File: config.mk
export PLATFORM = ihp-sg13g2
export DESIGN_NAME = zm_adsr_env_flat
export DESIGN_NICKNAME = d
export VERILOG_FILES = /design/src/rtl/zm_adsr_env_pkg.sv /design/src/rtl/zm_adsr_env_if.sv /design/src/rtl/zm_adsr_env_tick_sync.sv /design/src/rtl/zm_adsr_env.sv /design/src/flat_wrapper.sv
export SDC_FILE = /design/constraint.sdc
export NUM_CORES = 1
export LEC_CHECK = 0
export ABC_AREA = 1
export BUFFER_PORTS_ARGS = -buffer_cell sg13g2_buf_2
export CAP_MARGIN = 10
export CORE_MARGIN = 30
export CORE_UTILIZATION = 55
export CTS_CLUSTER_DIAMETER = 30
export DETAILED_ROUTE_END_ITERATION = 10
export PLACE_DENSITY = 0.78
export SLEW_MARGIN = 40
export SYNTH_ARGS = -nofsm -noshare
export SYNTH_HDL_FRONTEND = slang
export SYNTH_SLANG_ARGS = --single-unit
export TNS_END_PERCENT = 5
File: constraint.sdc
create_clock -name clk -period 5 [get_ports clk]
set_input_delay 0.5 -clock clk [delete_from_list [all_inputs] [get_ports clk]]
set_output_delay 0.5 -clock clk [all_outputs]
set_load 0.05 [all_outputs]
File: src/rtl/zm_adsr_env_pkg.sv
// Shared types and constants for the sample-rate ADSR envelope.
// State codes are fixed because stage_out exposes them to the bus side.
package zm_env_pkg;

    localparam int          ENV_STAGE_W = 3;
    localparam logic [15:0] LEVEL_MAX   = 16'hFFFF;

    typedef enum logic [ENV_STAGE_W-1:0] {
        ENV_IDLE    = 3'd0,
        ENV_ATTACK  = 3'd1,
        ENV_DECAY   = 3'd2,
        ENV_SUSTAIN = 3'd3,
        ENV_RELEASE = 3'd4
    } env_state_t;

endpackage

File: src/rtl/zm_adsr_env_if.sv
// Envelope control/status bundle: the word clock, the gate, four rate/level
// settings in, and the envelope level and stage out.
interface zm_adsr_env_if
    import zm_env_pkg::*;
#(
    parameter int LEVEL_W = 16
);

    logic                   lrck;
    logic                   gate;
    logic [LEVEL_W-1:0]     attack_rate;
    logic [LEVEL_W-1:0]     decay_rate;
    logic [LEVEL_W-1:0]     sustain_level;
    logic [LEVEL_W-1:0]     release_rate;
    logic [LEVEL_W-1:0]     level_out;
    logic [ENV_STAGE_W-1:0] stage_out;
    logic                   active_out;

    modport master (
        output lrck, gate, attack_rate, decay_rate, sustain_level, release_rate,
        input  level_out, stage_out, active_out
    );

    modport slave (
        input  lrck, gate, attack_rate, decay_rate, sustain_level, release_rate,
        output level_out, stage_out, active_out
    );

endinterface

File: src/rtl/zm_adsr_env_tick_sync.sv
// Brings an asynchronous sample clock into the clk domain and emits a
// one-clk tick on each of its rising edges, SYNC_STAGES+1 clk after the rise.
module zm_tick_sync #(
    parameter int SYNC_STAGES = 2
) (
    input  logic clk,
    input  logic reset,
    input  logic async_in,
    output logic tick
);

    logic [SYNC_STAGES-1:0] sync_q;
    logic                   prev_q;
    logic                   tick_q;

    // The edge detector is registered so the tick is a clean flop output.
    always_ff @(posedge clk) begin
        if (reset) begin
            sync_q <= '0;
            prev_q <= 1'b0;
            tick_q <= 1'b0;
        end else begin
            sync_q <= {sync_q[SYNC_STAGES-2:0], async_in};
            prev_q <= sync_q[SYNC_STAGES-1];
            tick_q <= sync_q[SYNC_STAGES-1] & ~prev_q;
        end
    end

    assign tick = tick_q;

endmodule

File: src/rtl/zm_adsr_env.sv
// Sample-rate ADSR envelope generator driving the VCA level.
// Build option: define ZM_ENV_EXP_RELEASE_EN for an exponential release.
module zm_adsr_env
    import zm_env_pkg::*;
#(
    parameter int LEVEL_W     = 16,
    parameter int SYNC_STAGES = 2
) (
    input  logic          clk,
    input  logic          reset,
    zm_adsr_env_if.slave  env
);

    localparam logic [LEVEL_W-1:0] LvlMax = {LEVEL_W{1'b1}};
    localparam logic [LEVEL_W-1:0] LvlOne = {{(LEVEL_W-1){1'b0}}, 1'b1};

    logic                   tick;
    env_state_t             state_q, state_d, stageEff;
    logic [LEVEL_W-1:0]     level_q, level_d;
    logic                   gate_q;
    logic [ENV_STAGE_W-1:0] stage_q;
    logic                   active_q;
    logic                   gateRise, gateFall;
    logic [LEVEL_W:0]       attackSum, decayDiff, releaseDiff;
`ifdef ZM_ENV_EXP_RELEASE_EN
    logic [LEVEL_W-1:0]     releaseStep;
`endif

    zm_tick_sync #(
        .SYNC_STAGES (SYNC_STAGES)
    ) u_tick (
        .clk      (clk),
        .reset    (reset),
        .async_in (env.lrck),
        .tick     (tick)
    );

    // Gate edges pick the stage first; the tick arithmetic then runs in that
    // stage, so an edge coinciding with a tick uses the new stage's math.
    always_comb begin
        gateRise  = env.gate & ~gate_q;
        gateFall  = ~env.gate & gate_q;
        attackSum = {1'b0, level_q} + {1'b0, env.attack_rate};
        decayDiff = {1'b0, level_q} - {1'b0, env.decay_rate};
`ifdef ZM_ENV_EXP_RELEASE_EN
        releaseStep = level_q >> env.release_rate[3:0];
        if (releaseStep == '0) begin
            releaseStep = LvlOne;
        end
        releaseDiff = {1'b0, level_q} - {1'b0, releaseStep};
`else
        releaseDiff = {1'b0, level_q} - {1'b0, env.release_rate};
`endif

        stageEff = state_q;
        if (gateRise) begin
            stageEff = ENV_ATTACK;
        end else if (gateFall && (state_q == ENV_ATTACK || state_q == ENV_DECAY ||
                                  state_q == ENV_SUSTAIN)) begin
            stageEff = ENV_RELEASE;
        end

        state_d = stageEff;
        level_d = level_q;
        if (tick) begin
            case (stageEff)
                ENV_IDLE: begin
                    level_d = '0;
                end
                ENV_ATTACK: begin
                    if (attackSum >= {1'b0, LvlMax}) begin
                        level_d = LvlMax;
                        state_d = ENV_DECAY;
                    end else begin
                        level_d = attackSum[LEVEL_W-1:0];
                    end
                end
                ENV_DECAY: begin
                    if (decayDiff[LEVEL_W] || decayDiff[LEVEL_W-1:0] <= env.sustain_level) begin
                        level_d = env.sustain_level;
                        state_d = ENV_SUSTAIN;
                    end else begin
                        level_d = decayDiff[LEVEL_W-1:0];
                    end
                end
                ENV_SUSTAIN: begin
                    level_d = env.sustain_level;
                end
                ENV_RELEASE: begin
                    if (releaseDiff[LEVEL_W] || releaseDiff[LEVEL_W-1:0] == '0) begin
                        level_d = '0;
                        state_d = ENV_IDLE;
                    end else begin
                        level_d = releaseDiff[LEVEL_W-1:0];
                    end
                end
                default: begin
                    level_d = '0;
                    state_d = ENV_IDLE;
                end
            endcase
        end

        // A corrupted state code always falls back to silence.
        if (state_q > ENV_RELEASE) begin
            state_d = ENV_IDLE;
            level_d = '0;
        end
    end

    // Stage and active flags are registered from state_d so they move with state_q.
    always_ff @(posedge clk) begin
        if (reset) begin
            state_q  <= ENV_IDLE;
            level_q  <= '0;
            gate_q   <= 1'b0;
            stage_q  <= '0;
            active_q <= 1'b0;
        end else begin
            state_q  <= state_d;
            level_q  <= level_d;
            gate_q   <= env.gate;
            stage_q  <= state_d;
            active_q <= (state_d != ENV_IDLE);
        end
    end

    assign env.level_out  = level_q;
    assign env.stage_out  = stage_q;
    assign env.active_out = active_q;

endmodule

File: src/flat_wrapper.sv
// flat-port wrapper written by rule: the top's interface ports become plain ports
module zm_adsr_env_flat import zm_env_pkg::*;
#(
    parameter int LEVEL_W     = 16,
    parameter int SYNC_STAGES = 2
)
  (clk, reset, env_lrck, env_gate, env_attack_rate, env_decay_rate, env_sustain_level, env_release_rate, env_level_out, env_stage_out, env_active_out);
  zm_adsr_env_if #(.LEVEL_W(LEVEL_W)) env_i ();
  input  logic clk;
  input  logic reset;
  input wire logic [$bits(env_i.lrck)-1:0] env_lrck;
  input wire logic [$bits(env_i.gate)-1:0] env_gate;
  input wire logic [$bits(env_i.attack_rate)-1:0] env_attack_rate;
  input wire logic [$bits(env_i.decay_rate)-1:0] env_decay_rate;
  input wire logic [$bits(env_i.sustain_level)-1:0] env_sustain_level;
  input wire logic [$bits(env_i.release_rate)-1:0] env_release_rate;
  output wire logic [$bits(env_i.level_out)-1:0] env_level_out;
  output wire logic [$bits(env_i.stage_out)-1:0] env_stage_out;
  output wire logic [$bits(env_i.active_out)-1:0] env_active_out;
  assign env_i.lrck = env_lrck;
  assign env_i.gate = env_gate;
  assign env_i.attack_rate = env_attack_rate;
  assign env_i.decay_rate = env_decay_rate;
  assign env_i.sustain_level = env_sustain_level;
  assign env_i.release_rate = env_release_rate;
  assign env_level_out = env_i.level_out;
  assign env_stage_out = env_i.stage_out;
  assign env_active_out = env_i.active_out;
  zm_adsr_env #(.LEVEL_W(LEVEL_W), .SYNC_STAGES(SYNC_STAGES)) u_core (.clk(clk), .reset(reset), .env(env_i));
endmodule
File: ihp-sg13g2_excerpts/config.mk
# Some lines of ihp-sg13g2/config.mk
# The design's config.mk overrides what is set with ?=.
export DONT_USE_CELLS += \
sg13g2_lgcp_1 \
sg13g2_sighold \
sg13g2_slgcp_1 \
sg13g2_dfrbp_2
export MIN_ROUTING_LAYER    ?= Metal2
export MAX_ROUTING_LAYER    ?= Metal5
File: ihp-sg13g2_excerpts/tech.lef
# Some lines of ihp-sg13g2/lef/sg13g2_tech.lef
LAYER Metal1
  TYPE ROUTING ;
  DIRECTION HORIZONTAL ;
  PITCH 0.42 ;
  WIDTH 0.16 ;
END Metal1
LAYER Metal2
  TYPE ROUTING ;
  DIRECTION VERTICAL ;
  PITCH 0.48 ;
  WIDTH 0.20 ;
END Metal2
LAYER Metal3
  TYPE ROUTING ;
  DIRECTION HORIZONTAL ;
  PITCH 0.42 ;
  WIDTH 0.20 ;
END Metal3
LAYER Metal4
  TYPE ROUTING ;
  DIRECTION VERTICAL ;
  PITCH 0.48 ;
  WIDTH 0.20 ;
END Metal4
LAYER Metal5
  TYPE ROUTING ;
  DIRECTION HORIZONTAL ;
  PITCH 0.42 ;
  WIDTH 0.20 ;
END Metal5
# Some lines of ihp-sg13g2/lef/sg13g2_stdcell.lef
SITE CoreSite
  CLASS CORE ;
  SIZE 0.48 BY 3.78 ;
END CoreSite
File: ihp-sg13g2_excerpts/setRC.tcl
# Some lines of ihp-sg13g2/setRC.tcl
# kohm/um and pF/um, for estimates until the routed wires are extracted.
set_layer_rc -layer Metal2 -resistance 2.53519E-03 -capacitance 1.69121E-04
set_layer_rc -layer Metal3 -resistance 1.54329E-03 -capacitance 1.82832E-04
set_layer_rc -layer Metal4 -resistance 6.31424E-04 -capacitance 1.66454E-04
set_layer_rc -layer Metal5 -resistance 6.84051E-04 -capacitance 8.57431E-05
set_wire_rc -signal -resistance 2.07259E-03 -capacitance 1.73072E-04
set_wire_rc -clock -resistance 2.48603E-03 -capacitance 1.44812E-04
File: ihp-sg13g2_excerpts/cells.lib
/* An excerpt, not the whole library; the values are those that the flow read. It holds, for a
   selection of cell families, the type with the most instances after synthesis of the first run.
   Some cells of the worst setup path after layout of the first run are included. Delay tables are
   given for some arcs of that path. Everything else is left out. */
/* ihp-sg13g2/lib/sg13g2_stdcell_typ_1p20V_25C.lib */
library (sg13g2_stdcell_typ_1p20V_25C) {
  delay_model : table_lookup;
  capacitive_load_unit (1,pf);
  leakage_power_unit : "1pW";
  time_unit : "1ns";
  voltage_unit : "1V";
  input_threshold_pct_fall : 50;
  input_threshold_pct_rise : 50;
  nom_temperature : 25;
  nom_voltage : 1.2;
  output_threshold_pct_fall : 50;
  output_threshold_pct_rise : 50;
  slew_lower_threshold_pct_fall : 20;
  slew_lower_threshold_pct_rise : 20;
  slew_upper_threshold_pct_fall : 80;
  slew_upper_threshold_pct_rise : 80;
  operating_conditions (sg13g2_stdcell_typ_1p20V_25C) {
    process : 1;
    temperature : 25;
    voltage : 1.2;
  }
  lu_table_template (TIMING_DELAY_7x7ds1) {
    variable_1 : input_net_transition;
    variable_2 : total_output_net_capacitance;
  }
  cell (sg13g2_a21oi_1) {
    area : 9.072;
    cell_leakage_power : 114.477;
    pin (Y) {
      direction : "output";
      function : "!((A1*A2)+B1)";
    }
    pin (A1) {
      direction : "input";
      capacitance : 0.00301392;
    }
    pin (A2) {
      direction : "input";
      capacitance : 0.00304949;
    }
    pin (B1) {
      direction : "input";
      capacitance : 0.00287829;
    }
  }
  cell (sg13g2_a21oi_2) {
    area : 14.5152;
    pin (Y) {
      direction : "output";
      function : "!((A1*A2)+B1)";
      timing () {
        related_pin : "A1";
        timing_sense : negative_unate;
        timing_type : combinational;
        cell_rise (TIMING_DELAY_7x7ds1) {
          index_1 ("0.0186, 0.0966, 0.174, 0.3294, 0.6408, 1.263, 2.5074");
          index_2 ("0.001, 0.0468, 0.078, 0.1296, 0.216, 0.36, 0.6");
          values ( \
            "0.0426892, 0.17852, 0.269002, 0.418546, 0.668609, 1.08553, 1.78121", \
            "0.0672979, 0.210893, 0.301835, 0.45173, 0.702437, 1.11971, 1.81559", \
            "0.0802396, 0.238021, 0.330107, 0.480263, 0.7311, 1.14825, 1.84389", \
            "0.0951889, 0.285704, 0.384, 0.537452, 0.789222, 1.20678, 1.90207", \
            "0.110399, 0.361723, 0.476112, 0.64425, 0.905577, 1.32634, 2.02224", \
            "0.124845, 0.46811, 0.612654, 0.813549, 1.10723, 1.55231, 2.25791", \
            "0.1438, 0.608124, 0.804323, 1.06648, 1.4228, 1.93615, 2.69882" \
          );
        }
      }
    }
    pin (A1) {
      direction : "input";
      capacitance : 0.00581304;
    }
    pin (A2) {
      direction : "input";
      capacitance : 0.00608028;
    }
    pin (B1) {
      direction : "input";
      capacitance : 0.00564011;
    }
  }
  cell (sg13g2_buf_1) {
    area : 7.2576;
    pin (X) {
      direction : "output";
      function : "A";
      timing () {
        related_pin : "A";
        timing_sense : positive_unate;
        timing_type : combinational;
        cell_rise (TIMING_DELAY_7x7ds1) {
          index_1 ("0.0186, 0.0966, 0.174, 0.3294, 0.6408, 1.263, 2.5074");
          index_2 ("0.001, 0.0234, 0.039, 0.0648, 0.108, 0.18, 0.3");
          values ( \
            "0.0497009, 0.115315, 0.158891, 0.230819, 0.350969, 0.551218, 0.884669", \
            "0.0829743, 0.149228, 0.192875, 0.26469, 0.385024, 0.585176, 0.91895", \
            "0.103788, 0.170779, 0.214343, 0.286279, 0.406452, 0.606907, 0.940268", \
            "0.132908, 0.202704, 0.246186, 0.317797, 0.437829, 0.63809, 0.971759", \
            "0.172056, 0.249008, 0.292117, 0.363637, 0.483223, 0.683356, 1.01661", \
            "0.224761, 0.315172, 0.358203, 0.429152, 0.5489, 0.747993, 1.08054", \
            "0.295565, 0.406667, 0.45348, 0.525325, 0.64542, 0.845755, 1.1786" \
          );
        }
      }
    }
    pin (A) {
      direction : "input";
      capacitance : 0.00226339;
    }
  }
  cell (sg13g2_inv_1) {
    area : 5.4432;
    cell_leakage_power : 63.0032;
    pin (Y) {
      direction : "output";
      function : "!(A)";
    }
    pin (A) {
      direction : "input";
      capacitance : 0.00286745;
    }
  }
  cell (sg13g2_nand2_1) {
    area : 7.2576;
    cell_leakage_power : 81.2456;
    pin (Y) {
      direction : "output";
      function : "!(A*B)";
    }
    pin (A) {
      direction : "input";
      capacitance : 0.00288593;
    }
    pin (B) {
      direction : "input";
      capacitance : 0.00297812;
    }
  }
  cell (sg13g2_nor2_1) {
    area : 7.2576;
    cell_leakage_power : 82.9235;
    pin (Y) {
      direction : "output";
      function : "!(A+B)";
    }
    pin (A) {
      direction : "input";
      capacitance : 0.00304068;
    }
    pin (B) {
      direction : "input";
      capacitance : 0.00291906;
    }
  }
  cell (sg13g2_xnor2_1) {
    area : 14.5152;
    cell_leakage_power : 194.767;
    pin (Y) {
      direction : "output";
      function : "!(A^B)";
    }
    pin (A) {
      direction : "input";
      capacitance : 0.00562179;
    }
    pin (B) {
      direction : "input";
      capacitance : 0.00508831;
    }
  }
}
# Word-level counts from Yosys, hierarchy flattened
# Cells that the tools add are included.
# word_totals
reg_bits	25
latch_bits	0
ram_bits	0
romBits	0
inputBits	68
out_inout_bits	20
mem_count	0
# classes
addsub	3
mul	0
div_mod_pow	0
n_lt_le_gt_ge	3
eq_ne	7
shift	0
mux	12
n_bitwise	6
reduce_logical	10
# op_table
operator	count
16-bit one-hot mux with 4 select lines	1
16-bit two-way mux	3
16-bit by 16-bit subtractor with 17-bit output	2
3-bit two-way mux	7
16-bit by 16-bit adder with 17-bit output	1
17-bit by 16-bit >= comparator with 1-bit output (second input constant)	1
16-bit less-or-equal comparator	1
16-bit logical NOT	1
3-bit by 2-bit == test with 1-bit output (second input constant)	4
3-bit one-hot mux with 4 select lines	1
3-bit by 1-bit == test with 1-bit output (second input constant)	2
1-bit logical OR	4
2-bit OR reduction	2
1-bit bitwise AND	3
3-bit == test (second input constant)	1
3-bit greater-than comparator (second input constant)	1
3-bit logical NOT	1
1-bit NOT	3
3-bit nonzero test	1
1-bit logical AND	1

# Logic depth before layout (Yosys ltp)
# Gate-level depths: netlist of the first run.
# depth
ltp_word	12
depth_mapped	30
depth_no_buf	29

# Modules after synthesis
# A second synthesis of the first run with hierarchy kept.
# hier_totals
cells_unflattened	773
area_unflattened_um2	7469.5
# by_module_without_submodules
mod	n_inst	cells_each	area_each_um2	seq_area_each_um2
zm_adsr_env	1	763	7213.7	1028.8
zm_tick_sync	1	10	255.8	196.0

# Worst setup path after synthesis of the first run
# OpenSTA, ideal clock, no wires.
# synth_timing
kind	flip-flop to flip-flop
start	register u_core.level_q[1] (netlist: u_core.env.level_out[1])
end	register u_core.level_q[15] (netlist: u_core.env.level_out[15])
setup_ns	0.122
arrival_time_ns	2.244
required_time_ns	4.878
setup_slack_ns	2.635
path_stages_with_launch	26
n_path_buf	2
period_less_slack_ns	2.365
path_cell_list	dfrbpq_1 > buf_16 > inv_4 > nor2_1 > a21oi_2 > nand2_2 > nand3_1 > nand2_2 > nand3_1 > nand2_2 > nand3_1 > nand2_2 > nand3_1 > nand2_2 > nand2_2 > nand2_2 > nand3_1 > nand3_1 > nand2_2 > xnor2_1 > a21oi_2 > nand2_2 > buf_8 > nand2_2 > nand3_1 > a21oi_2
# synth_between
elab_chain_len	5
word_cells_on_any_way	12
classes_between	add/sub: 3; order compare: 2; mux: 4; reduce/logical: 3
# synth_rtl
item	line_no	rtl
start: declaration	zm_adsr_env.sv:19	logic [LEVEL_W-1:0] level_q, level_d;
start signal: assignment	zm_adsr_env.sv:121	level_q <= level_d;
16-bit by 16-bit subtractor with 17-bit output, on equally long branches	zm_adsr_env.sv:44, zm_adsr_env.sv:52	
16-bit less-or-equal comparator or 16-bit logical NOT (tied branches)	zm_adsr_env.sv:79, zm_adsr_env.sv:90	
1-bit logical OR, on equally long branches	zm_adsr_env.sv:79, zm_adsr_env.sv:90	
16-bit two-way mux, on equally long branches	zm_adsr_env.sv:79, zm_adsr_env.sv:90	
16-bit one-hot mux with 4 select lines (*)	zm_adsr_env.sv:66	case (stageEff)
# Mark *: on every way between the ends. The rest lies on a longest branch, timed or not.
# A chain may end at the register's enable or synchronous reset.

# Worst setup path after layout of the first run
# layout_timing
start	input port env_decay_rate[1]
end	register u_core.level_q[7] (netlist: u_core.env.level_out[7])
# layout_between
elab_chain_len	5
# layout_rtl
item	line_no	rtl
start: declaration	flat_wrapper.sv:14	input wire logic [$bits(env_i.decay_rate)-1:0] env_decay_rate;
16-bit by 16-bit subtractor with 17-bit output (*)	zm_adsr_env.sv:44	decayDiff = {1'b0, level_q} - {1'b0, env.decay_rate};
16-bit less-or-equal comparator	zm_adsr_env.sv:79	if (decayDiff[LEVEL_W] || decayDiff[LEVEL_W-1:0] <= env.sustain_level) begin
1-bit logical OR	zm_adsr_env.sv:79	
16-bit two-way mux (*)	zm_adsr_env.sv:79	
16-bit one-hot mux with 4 select lines (*)	zm_adsr_env.sv:66	
# Marked as above.

# Cells and area after synthesis of the first run, for the excerpt's cell types
# synth_cell_usage
cell	count	total_area_um2
nand2_1	214	1553.1
inv_1	105	571.5
nor2_1	81	587.9
a21oi_1	54	489.9
xnor2_1	31	450.0
buf_1	7	50.8
a21oi_2	3	43.5
other types (26)	280	3967.8
total	775	7714.6

# Cell delays on the worst setup path of the routed design of the first run
# Extracted parasitics: loads include the wires, and delays are computed at the effective capacitance, not at the whole load.
# layout_path_start
kind	input port to flip-flop
input_arrival_ns	0.5000
# layout_arcs
cell	arc	edge_in_out	wire_delay_in_ns	input_slew_ns	fanout	output_load_pF	cell_delay_ns	t_out_ns
buf_2	A -> X	fall -> fall	0.0000	0.0001	3	0.0152	0.0713	0.5714
nor2_1	A -> Y	fall -> rise	0.0002	0.0347	1	0.0075	0.0850	0.6566
a21oi_2	B1 -> Y	rise -> fall	0.0000	0.0799	3	0.0193	0.0650	0.7216
nand2_2	A -> Y	fall -> rise	0.0004	0.0745	3	0.0109	0.0518	0.7738
nand3_1	A -> Y	rise -> fall	0.0001	0.0411	3	0.0172	0.1519	0.9258
nand2_2	A -> Y	fall -> rise	0.0002	0.1608	2	0.0095	0.0670	0.9930
nand3_1	A -> Y	rise -> fall	0.0001	0.0531	2	0.0115	0.1216	1.1147
nand2_2	A -> Y	fall -> rise	0.0001	0.1196	2	0.0102	0.0611	1.1759
nand3_1	A -> Y	rise -> fall	0.0001	0.0476	1	0.0081	0.0981	1.2742
nand2_2	A -> Y	fall -> rise	0.0001	0.0986	2	0.0104	0.0577	1.3320
nand3_1	A -> Y	rise -> fall	0.0001	0.0446	2	0.0112	0.1160	1.4481
nand2_2	A -> Y	fall -> rise	0.0001	0.1153	2	0.0107	0.0615	1.5098
nand2_2	A -> Y	rise -> fall	0.0001	0.0478	1	0.0120	0.0615	1.5713
nand2_2	A -> Y	fall -> rise	0.0002	0.0576	2	0.0100	0.0450	1.6166
nand3_1	A -> Y	rise -> fall	0.0002	0.0430	3	0.0136	0.1302	1.7469
nand3_1	A -> Y	fall -> rise	0.0002	0.1325	1	0.0072	0.0807	1.8277
nand2_2	A -> Y	rise -> fall	0.0000	0.0627	2	0.0138	0.0708	1.8986
xnor2_1	B -> Y	fall -> fall	0.0002	0.0577	2	0.0114	0.1309	2.0296
a21oi_2	A1 -> Y	fall -> rise	0.0000	0.0843	6	0.0283	0.1481	2.1778
buf_1	A -> X	rise -> rise	0.0004	0.1424	6	0.0394	0.2063	2.3844
buf_1	A -> X	rise -> rise	0.0004	0.1660	7	0.0365	0.2048	2.5895
nand3_1	C -> Y	rise -> fall	0.0007	0.1545	1	0.0080	0.1420	2.7322
nand3_1	B -> Y	fall -> rise	0.0001	0.1122	1	0.0085	0.0881	2.8205
a21oi_1	A1 -> Y	rise -> fall	0.0001	0.0773	1	0.0023	0.0674	2.8881
# layout_path_end
arrival_time_ns	2.8881
required_time_ns	5.0881
setup_slack_ns	2.2000

==> out/metrics.cfg, run 1 <==
[critical_path]
critPathTopFamily = simple AND/OR/NAND/NOR gates
worst-path-buf-inv = 3
path_cells = buf_2, nor2_1, a21oi_2, nand2_2, nand3_1, nand2_2, nand3_1, nand2_2, nand3_1, nand2_2, nand3_1, nand2_2, nand2_2, nand2_2, nand3_1, nand3_1, nand2_2, xnor2_1, a21oi_2, buf_1, buf_1, nand3_1, nand3_1, a21oi_1
cp.required_ns = 5.09
start_kind = input port
r2r_slack_ns = 2.22
arrival_ns = 2.89
slowest_delay_ns = 0.21
end_kind = flip-flop
crit_type = input port to flip-flop
cpMaxStageDelayCell = buf_1
path_max_fanout = 7

[synthesis]
avgSynthCellArea_um2 = 9.955
ys_warn_count = 1
synth_cells = 775
netlist_top_cells_area = nand2_1 20%, dfrbpq_1 16%, nand3_1 10%
synth_most_common_cell = nand2_1
synth_largest_area_cell = nand2_1
synth_ff_type = dfrbpq_1
synth_common_cells = 214 x nand2_1, 105 x inv_1, 86 x nand3_1
syn_area_um2 = 7715
synth_top_cell_area_share_pct = 20.13
yosys_register_bits = 25
ys_seq_area_share_pct = 15.88
ys_types = 33

[die]
die_h_um = 178.4
core_area_um2 = 13840
rows = 31
nWellTaps = 0
dieArea_um2 = 31840
fp.dieW_um = 178.4
start_util_pct = 55.76
io_pins = 88

[power_and_ir_drop]
power.leakage_uw = 0.3569
seq_power_share_pct = 49.7
p_int_uw = 393.0
clkPwrFrac_pct = 15.5
vdd_drop_max_mv = 4.099
combPwrFrac_pct = 34.8
p_switching_uw = 179.3
p_per_area_nw_per_um2 = 67.81
switching_share_pct = 31.31

[placed_design]
io_buffers = 87
placed_area_um2 = 8357
place_hpwl_um = 16560
gp_congestion = 0.5233

[timing]
clock.fmax_ghz = 0.3571
skew_ns = 0.01081
hold_viol = 0
finalCritPeriodShare_pct = 56.00
slew_headroom_pct = 87.86
whs_ns = 0.2476
setup_viol = 0
drv_fanout = 0
period_needed_ns = 2.800
rsz0062_at_grt = false
tns_ns = 0
tightestPinTransition_ns = 0.3045
drv_slew = 0

[detailed_routing]
dr.pass1.iters = 5
drt_iter0_markers = 309
remaining_drc_errors = 0
avgViaCountPerCell = 5.611
ant_nets = 0
vias = 4994
wl_per_cell_um = 21.53
wl_um = 19160

[grt]
antenna_found_initial = 0
grt_max_degree = 9
grt_pass1_wl_um = 30390
grt_pass1_vias = 4972
grt_remaining_overflow = 0
grtUsageTotal_pct = 8.107

[outcome]
status = completed

[min_path]
hp-class = flip-flop to flip-flop

[cts]
cts_buffer_depth = 2
cts_tree = built
htreeDepth = 2
holdBufCountCts = 0
post_cts_resized = 0
cts_setup_buffers = 0
cts_root_buf = buf_4
clock_sinks = 25
clk_latency_ns = 0.20
cts_buffers = 5
clk_pin_slew_ns = 0.06

[cells_and_area]
post-route-util_pct = 61.04
area_delta_synth_final_pct = 9.478
antenna_cells = 0
drive_gt1_share_pct = 14.04
fin_nets = 957
final_cell_area_um2 = 8446

[run]
maxCapViolations = 0

layout make-up:
class                           instances  area (um2)
Multi-Input combinational cell        612        5383
Tie cell                               25       181.4
Inverter                              108       596.9
Fill cell                             877        5391
Clock buffer                            5       72.58
Sequential cell                        25        1225
Timing Repair Buffer                  112       970.7
Clock inverter                          3       16.33
cells by family after synthesis:
family / Yosys count / share of synthesized area [%]
DFF: 25 / 15.88
xor gates and xnor gates: 44 / 8.279
and+or+nand+nor: 476 / 50.10
AOI/OAI and AO/OA: 92 / 11.40
other: 1 / 0.09408
buffers and inverters: 137 / 14.25
worst reg2reg max path, stage delays in order (launching register included):
cell and delay (ns):
dfrbpq_1 0.30, inv_4 0.06, nor2_1 0.08, a21oi_2 0.07
nand2_2 0.05, nand3_1 0.15, nand2_2 0.07, nand3_1 0.12
nand2_2 0.06, nand3_1 0.10, nand2_2 0.06, nand3_1 0.12
nand2_2 0.06, nand2_2 0.06, nand2_2 0.05, nand3_1 0.13
nand3_1 0.08, nand2_2 0.07, xnor2_1 0.13, a21oi_2 0.15
buf_1 0.21, buf_1 0.21, nand3_1 0.14, nand3_1 0.09
a21oi_1 0.07
per-layer routing:
layer | up-vias | routed length (um) | track usage, %
Metal2 | 2224 | 10250 | 20.81
Metal1 | 2639 | - | -
Metal5 | - | 0 | 0
Metal3 | 131 | 8259 | 12.41
Metal4 | 0 | 650 | 0.1413
path summary, 6_finish.rpt:
| kind | start | cells past startpoint | end |
|---|---|---|---|
| max | env_decay_rate[1] | 24 | u_core.env.level_out[7]$_SDFFE_PP0P_ |
| min | u_core.u_tick.prev_q$_SDFF_PP0_ | 1 | u_core.u_tick.tick$_SDFF_PP0_ |
| max reg2reg | u_core.env.level_out[1]$_SDFFE_PP0P_ | 24 | u_core.env.level_out[7]$_SDFFE_PP0P_ |
| min reg2reg | u_core.u_tick.prev_q$_SDFF_PP0_ | 1 | u_core.u_tick.tick$_SDFF_PP0_ |
metrics by stage:
step                setup WS, ns  total power, uW  cells
CTS                        2.237            571.5    890
global placement           2.066            479.2    882
finish                     2.200            572.7    890
global route               1.943            605.6    890
floorplan                  2.635            431.3    799
detailed placement         2.015            484.6    882
sequential cells by signal (all words and copies together), names as in the netlist:
signal and cells:
u_core.env.level_out 16, u_core.env.stage_out 3, u_core.gate_q 1, u_core.u_tick.tick 1
u_core.u_tick.prev_q 1, u_core.u_tick.sync_q 2, u_core.env.active_out 1
power groups by stage:
stage / clock, uW / sequential, uW / combinational, uW
after floorplan: 0 / 294 / 137
after global placement: 0 / 288 / 191
after detailed placement: 0 / 289 / 196
after CTS: 90.2 / 284 / 197
after global routing: 98.8 / 285 / 222
final: 88.9 / 284 / 199
cell usage in the layout, fill, tap and decap left out, drive strengths merged, types with 25 or more instances in the layout:
cell and instances:
a21oi 57, buf 117, dfrbpq 25, inv 111, nand2 237, nand2b 27
nand3 86, nor2 83, tiehi 25, xnor2 31
(Power assumes the default switching activity.)
==> run 2, diff against run 1 <==
==> constraint.sdc (replaced) <==
create_clock -name clk -period 2.62 [get_ports clk]
set_input_delay 0.262 -clock clk [delete_from_list [all_inputs] [get_ports clk]]
set_output_delay 0.262 -clock clk [all_outputs]
set_load 0.05 [all_outputs]
==> run 2 against run 1 <==
  * Wire length is 2.7% higher
  * Critical endpoint is now u_core.env.level_out[12]$_SDFFE_PP0P_
  * Core utilization is 3.2 points higher
  * Largest power group unchanged
  * Flip-flop and latch count stayed put
  * Worst hold slack worse by 0.034 ns
==> out/metrics.cfg, run 2 (synthesis results as in run 1) <==
[power_and_ir_drop]
seq_power_share_pct = 48.8
switching_share_pct = 31.38
power.leakage_uw = 0.3353
vdd_drop_max_mv = 2.722
p_switching_uw = 348.4
p_int_uw = 761.7
clkPwrFrac_pct = 15.3
p_per_area_nw_per_um2 = 125.0
combPwrFrac_pct = 35.9

[grt]
grt_remaining_overflow = 0
grtUsageTotal_pct = 8.069
antenna_found_initial = 0
grt_pass1_wl_um = 30160
grt_max_degree = 9
grt_pass1_vias = 4951

[critical_path]
r2r.worst_path.cells = 23
critPathTopFamily = simple AND/OR/NAND/NOR gates
path_max_fanout = 7
crit_type = flip-flop to flip-flop
start_kind = flip-flop
arrival_ns = 2.57
slowest_delay_ns = 0.23
r2r-end = u_core.env.level_out[12]$_SDFFE_PP0P_
end_kind = flip-flop
cp_common_cell = nand3_1
cp.required_ns = 2.71
r2r_slack_ns = 0.14
r2r_start = u_core.env.level_out[1]$_SDFFE_PP0P_
path_cells = xor2_1, o21ai_1, nand2_1, nand2_2, nand2_2, nand3_1, nand3_1, nand2_2, nand3_1, nand3_1, nand3_1, nand2_1, nand3_1, nand2_2, nand3b_1, nor2_1, nand3_1, nand2_2, buf_1, buf_1, nor2_2, nor2_2, a21oi_1
cpMaxStageDelayCell = dfrbpq_2
worst-path-buf-inv = 2

[die]
dieArea_um2 = 31840
die_h_um = 178.4
io_pins = 88
nWellTaps = 0
core_area_um2 = 13840
rows = 31
start_util_pct = 55.76
fp.dieW_um = 178.4

[cells_and_area]
fin_nets = 995
fillerInstances = 866
register_area_um2 = 1230
layout_commonest_cell = nand2_1
drive_gt1_share_pct = 17.13
final_cell_area_um2 = 8883
post-route-util_pct = 64.20
area_delta_synth_final_pct = 15.15
multi_input_area_um2 = 5461
mostFrequentLayoutCells = 200 x nand2_1, 107 x inv_1, 93 x buf_2
antenna_cells = 0
largest_reg_flops = 16

[timing]
skew_ns = 0.01209
tightestPinTransition_ns = 0.2582
hold_viol = 0
slew_headroom_pct = 89.70
clock.fmax_ghz = 0.4027
rsz0062_at_grt = true
drv_slew = 0
setup_viol = 0
fin_ws_ns = 0.1368
period_needed_ns = 2.483
drv_fanout = 0
finalCritPeriodShare_pct = 94.78
tns_ns = 0

[cts]
holdBufCountCts = 0
cts_root_buf = buf_4
cts_buffer_depth = 2
htreeDepth = 2
clk_pin_slew_ns = 0.06
clock_sinks = 25
cts_buffers = 5
cts_tree = built
clk_latency_ns = 0.20

[placed_design]
io_buffers = 87
placed_area_um2 = 8408
pre_cts_slack_ns = -0.08805
place_hpwl_um = 16490
gp_congestion = 0.5174

[detailed_routing]
drt_iter0_markers = 333
avgViaCountPerCell = 5.613
metal2_length_um = 10520
remaining_drc_errors = 0
vias = 5209
dr.pass1.iters = 4
wl_metal3_um = 8040
ant_nets = 0
wl_per_cell_um = 21.20
wl_metal4_um = 1097
wl_um = 19670

[min_path]
hold_depth = 2
min_to = u_core.u_tick.tick$_SDFF_PP0_
hp-start = reset
hp-class = input port to flip-flop

[outcome]
status = completed

[run]
maxCapViolations = 0

run 2: area by class of cell:
| class | instances | area share [%] |
|---|---|---|
| clock buffer | 5 | 0.8170 |
| clock inverter | 3 | 0.1838 |
| inverter | 108 | 6.740 |
| multi-input combinational | 612 | 61.48 |
| sequential | 25 | 13.85 |
| tie | 25 | 2.042 |
| timing repair buffer | 150 | 14.89 |
run 2: worst max-delay path by stage:
stage	from	endpoint	slack, ns	cells past startpoint
final	u_core.env.level_out[1]$_SDFFE_PP0P_	u_core.env.level_out[12]$_SDFFE_PP0P_	0.14	23
after detailed placement	env_release_rate[1]	u_core.env.level_out[10]$_SDFFE_PP0P_	-0.09	26
after global routing	u_core.env.level_out[1]$_SDFFE_PP0P_	u_core.env.level_out[12]$_SDFFE_PP0P_	-0.07	23
after CTS	u_core.env.level_out[1]$_SDFFE_PP0P_	u_core.env.level_out[10]$_SDFFE_PP0P_	-0.002	25
after floorplan	u_core.env.level_out[1]$_SDFFE_PP0P_	u_core.env.level_out[15]$_SDFFE_PP0P_	0.25	25
after global placement	env_release_rate[1]	u_core.env.level_out[10]$_SDFFE_PP0P_	0.007	21
run 2: power by group through the flow:
stage / clock [uW] / combinational [uW] / sequential [uW]
after floorplan: 0 / 261 / 562
final: 170 / 398 / 542
after global placement: 0 / 364 / 549
after CTS: 173 / 377 / 542
after global routing: 190 / 442 / 543
after detailed placement: 0 / 375 / 550
run 2: repair_timing:
item                                    4_1_cts  5_1_grt
pin swaps                                     1       24
cloned                                        0        0
setup buffers                                 0       32
gates resized for setup                       3       31
endpoints found under the setup margin       10       20
run 2: through the flow:
| step | total power, uW | hold slack (ns) | std cells |
|---|---|---|---|
| CTS | 1091 | 0.2043 | 896 |
| finish | 1110 | 0.2135 | 928 |
| detailed placement | 924.7 | 0.2445 | 888 |
| floorplan | 823.0 | 0.2215 | 799 |
| global placement | 913.4 | 0.2354 | 888 |
| global route | 1175 | 0.1984 | 928 |
run 2: per-layer routing:
layer	GRT usage (%)	part of all wire (%)	vias up
Metal5	0	0.081	-
Metal4	0.1978	5.6	3
Metal3	12.22	41	215
Metal2	20.83	53	2286
Metal1	-	-	2705
==> run 3, diff against run 2 <==
--- a/config.mk
+++ b/config.mk
@@ -6,13 +6,14 @@
 export NUM_CORES = 1
 export LEC_CHECK = 0
 export ABC_AREA = 1
-export BUFFER_PORTS_ARGS = -buffer_cell sg13g2_buf_2
+export BUFFER_PORTS_ARGS = -buffer_cell sg13g2_buf_4
 export CAP_MARGIN = 10
 export CORE_MARGIN = 30
 export CORE_UTILIZATION = 55
 export CTS_CLUSTER_DIAMETER = 30
 export DETAILED_ROUTE_END_ITERATION = 10
 export PLACE_DENSITY = 0.78
+export RECOVER_POWER = 25
 export SLEW_MARGIN = 40
 export SYNTH_ARGS = -nofsm -noshare
 export SYNTH_HDL_FRONTEND = slang
==> constraint.sdc (replaced) <==
create_clock -name clk -period 3.1 [get_ports clk]
set_input_delay 0.31 -clock clk [delete_from_list [all_inputs] [get_ports clk]]
set_output_delay 0.31 -clock clk [all_outputs]
set_load 0.05 [all_outputs]
==> run 3 against run 2 <==
  * Worst setup slack better by 0.21 ns
  * Combinational power is 14% lower
  * Global-route usage is 0.090 points higher
  * Clock-buffer cell count stayed put
  * Design area is 0.16% lower
  * Wire length is 2.3% lower
  * Largest power group unchanged
  * Clock power is 16% lower
  * Clock skew is 0.0070 ns lower
==> out/metrics.cfg, run 3 (synthesis results as in run 1) <==
[power_and_ir_drop]
p_per_area_nw_per_um2 = 106.3
p_int_uw = 653.4
p_switching_uw = 289.3
combPwrFrac_pct = 36.2
switching_share_pct = 30.68
vdd_drop_max_mv = 5.497
power.leakage_uw = 0.3492
seq_power_share_pct = 48.7
clkPwrFrac_pct = 15.1

[cells_and_area]
layout_commonest_cell = nand2_1
drive_gt1_share_pct = 13.15
fin_nets = 957
largest_reg_flops = 16
area_delta_synth_final_pct = 14.96
antenna_cells = 0
post-route-util_pct = 64.10
final_cell_area_um2 = 8869
mostFrequentLayoutCells = 214 x nand2_1, 108 x inv_1, 86 x nand3_1

[timing]
whs_ns = 0.2461
clock.fmax_ghz = 0.3626
tightestPinTransition_ns = 0.3326
rsz0062_at_grt = false
slew_headroom_pct = 86.74
period_needed_ns = 2.758
hold_viol = 0
setup_viol = 0
skew_ns = 0.005051
drv_fanout = 0
tns_ns = 0
drv_slew = 0
finalCritPeriodShare_pct = 88.96

[critical_path]
worst-path-buf-inv = 3
slowest_delay_ns = 0.31
crit_type = flip-flop to flip-flop
critPathTopFamily = simple AND/OR/NAND/NOR gates
start_kind = flip-flop
end_kind = flip-flop
cpMaxStageDelayCell = dfrbpq_1
cp.required_ns = 3.18
path_cells = inv_4, nor2_1, a21oi_2, nand2_2, nand3_1, nand2_2, nand3_1, nand2_2, nand3_1, nand2_2, nand3_1, nand2_2, nand2_2, nand2_2, nand3_1, nand3_1, nand2_2, xnor2_1, a21oi_2, buf_1, buf_1, nand3_1, nand3_1, a21oi_1
arrival_ns = 2.84
path_max_fanout = 8

[cts]
cts_setup_buffers = 0
htreeDepth = 2
clock_sinks = 25
cts_root_buf = buf_4
clk_pin_slew_ns = 0.05
holdBufCountCts = 0
cts_buffer_depth = 2
clk_latency_ns = 0.19
post_cts_resized = 0
cts_buffers = 5
cts_tree = built

[die]
nWellTaps = 0
dieArea_um2 = 31840
start_util_pct = 55.76
fp.dieW_um = 178.4
die_h_um = 178.4
core_area_um2 = 13840
rows = 31
io_pins = 88

[detailed_routing]
wl_um = 19220
remaining_drc_errors = 0
drt_iter0_markers = 299
dr.pass1.iters = 4
avgViaCountPerCell = 5.567
ant_nets = 0
vias = 4955
wl_per_cell_um = 21.59

[placed_design]
io_buffers = 87
gp_congestion = 0.5155
place_hpwl_um = 16720
placed_area_um2 = 8831

[grt]
grt_max_degree = 9
grtUsageTotal_pct = 8.160
busiest_layer = Metal2
metal3_usage_pct = 12.55
grt_pass1_vias = 4820
grt_pass1_wl_um = 30430
grt_use_metal2_pct = 20.88
grt_use_metal4_pct = 0.1272
antenna_found_initial = 0
grt_remaining_overflow = 0

[outcome]
status = completed

[run]
maxCapViolations = 0

[min_path]
hp-class = flip-flop to flip-flop

[run 3: worst reg2reg max path, stage by stage (launching register included)]
cell and delay, ns:
dfrbpq_1 0.31, inv_4 0.06, nor2_1 0.08, a21oi_2 0.07
nand2_2 0.05, nand3_1 0.16, nand2_2 0.07, nand3_1 0.12
nand2_2 0.06, nand3_1 0.10, nand2_2 0.05, nand3_1 0.13
nand2_2 0.06, nand2_2 0.06, nand2_2 0.04, nand3_1 0.12
nand3_1 0.08, nand2_2 0.08, xnor2_1 0.13, a21oi_2 0.12
buf_1 0.20, buf_1 0.24, nand3_1 0.13, nand3_1 0.08
a21oi_1 0.07
[run 3: per-stage QoR]
step	setup slack (ns)	power, uW	instances
2_1_floorplan	0.7346	695.5	799
3_3_place_gp	0.3547	796.8	882
3_5_place_dp	0.2723	805.2	882
4_1_cts	0.3255	944.2	890
5_1_grt	0.02058	993.6	890
6_report	0.3421	943.1	890
[run 3: worst paths after layout]
path,start,to,slack (ns),depth (start not counted)
worst min register to register,u_core.u_tick.prev_q$_SDFF_PP0_,u_core.u_tick.tick$_SDFF_PP0_,0.25,1
worst min-delay path,u_core.u_tick.prev_q$_SDFF_PP0_,u_core.u_tick.tick$_SDFF_PP0_,0.25,1
worst max register to register,u_core.env.level_out[1]$_SDFFE_PP0P_,u_core.env.level_out[9]$_SDFFE_PP0P_,0.34,24
worst max-delay path,u_core.env.level_out[1]$_SDFFE_PP0P_,u_core.env.level_out[9]$_SDFFE_PP0P_,0.34,24
[run 3: area by class of cell]
class,count,area (um2)
Clock buffer,5,72.58
Clock inverter,3,16.33
Fill cell,817,4968
Inverter,108,596.9
Multi-Input combinational cell,612,5383
Sequential cell,25,1225
Tie cell,25,181.4
Timing Repair Buffer,112,1393
[run 3: power by group through the flow]
| stage | clock [uW] | sequential (uW) | combinational, uW |
|---|---|---|---|
| after CTS | 144 | 459 | 341 |
| after global placement | 0 | 465 | 331 |
| after global routing | 155 | 460 | 379 |
| final | 142 | 459 | 342 |
| after detailed placement | 0 | 466 | 339 |
| after floorplan | 0 | 475 | 221 |
[run 3: routing by layer]
layer | share of wire [%] | vias to the layer above | wire length, um
Metal1 | - | 2630 | -
Metal2 | 53 | 2179 | 10130
Metal3 | 43 | 144 | 8342
Metal4 | 3.7 | 2 | 708
Metal5 | 0.19 | - | 37
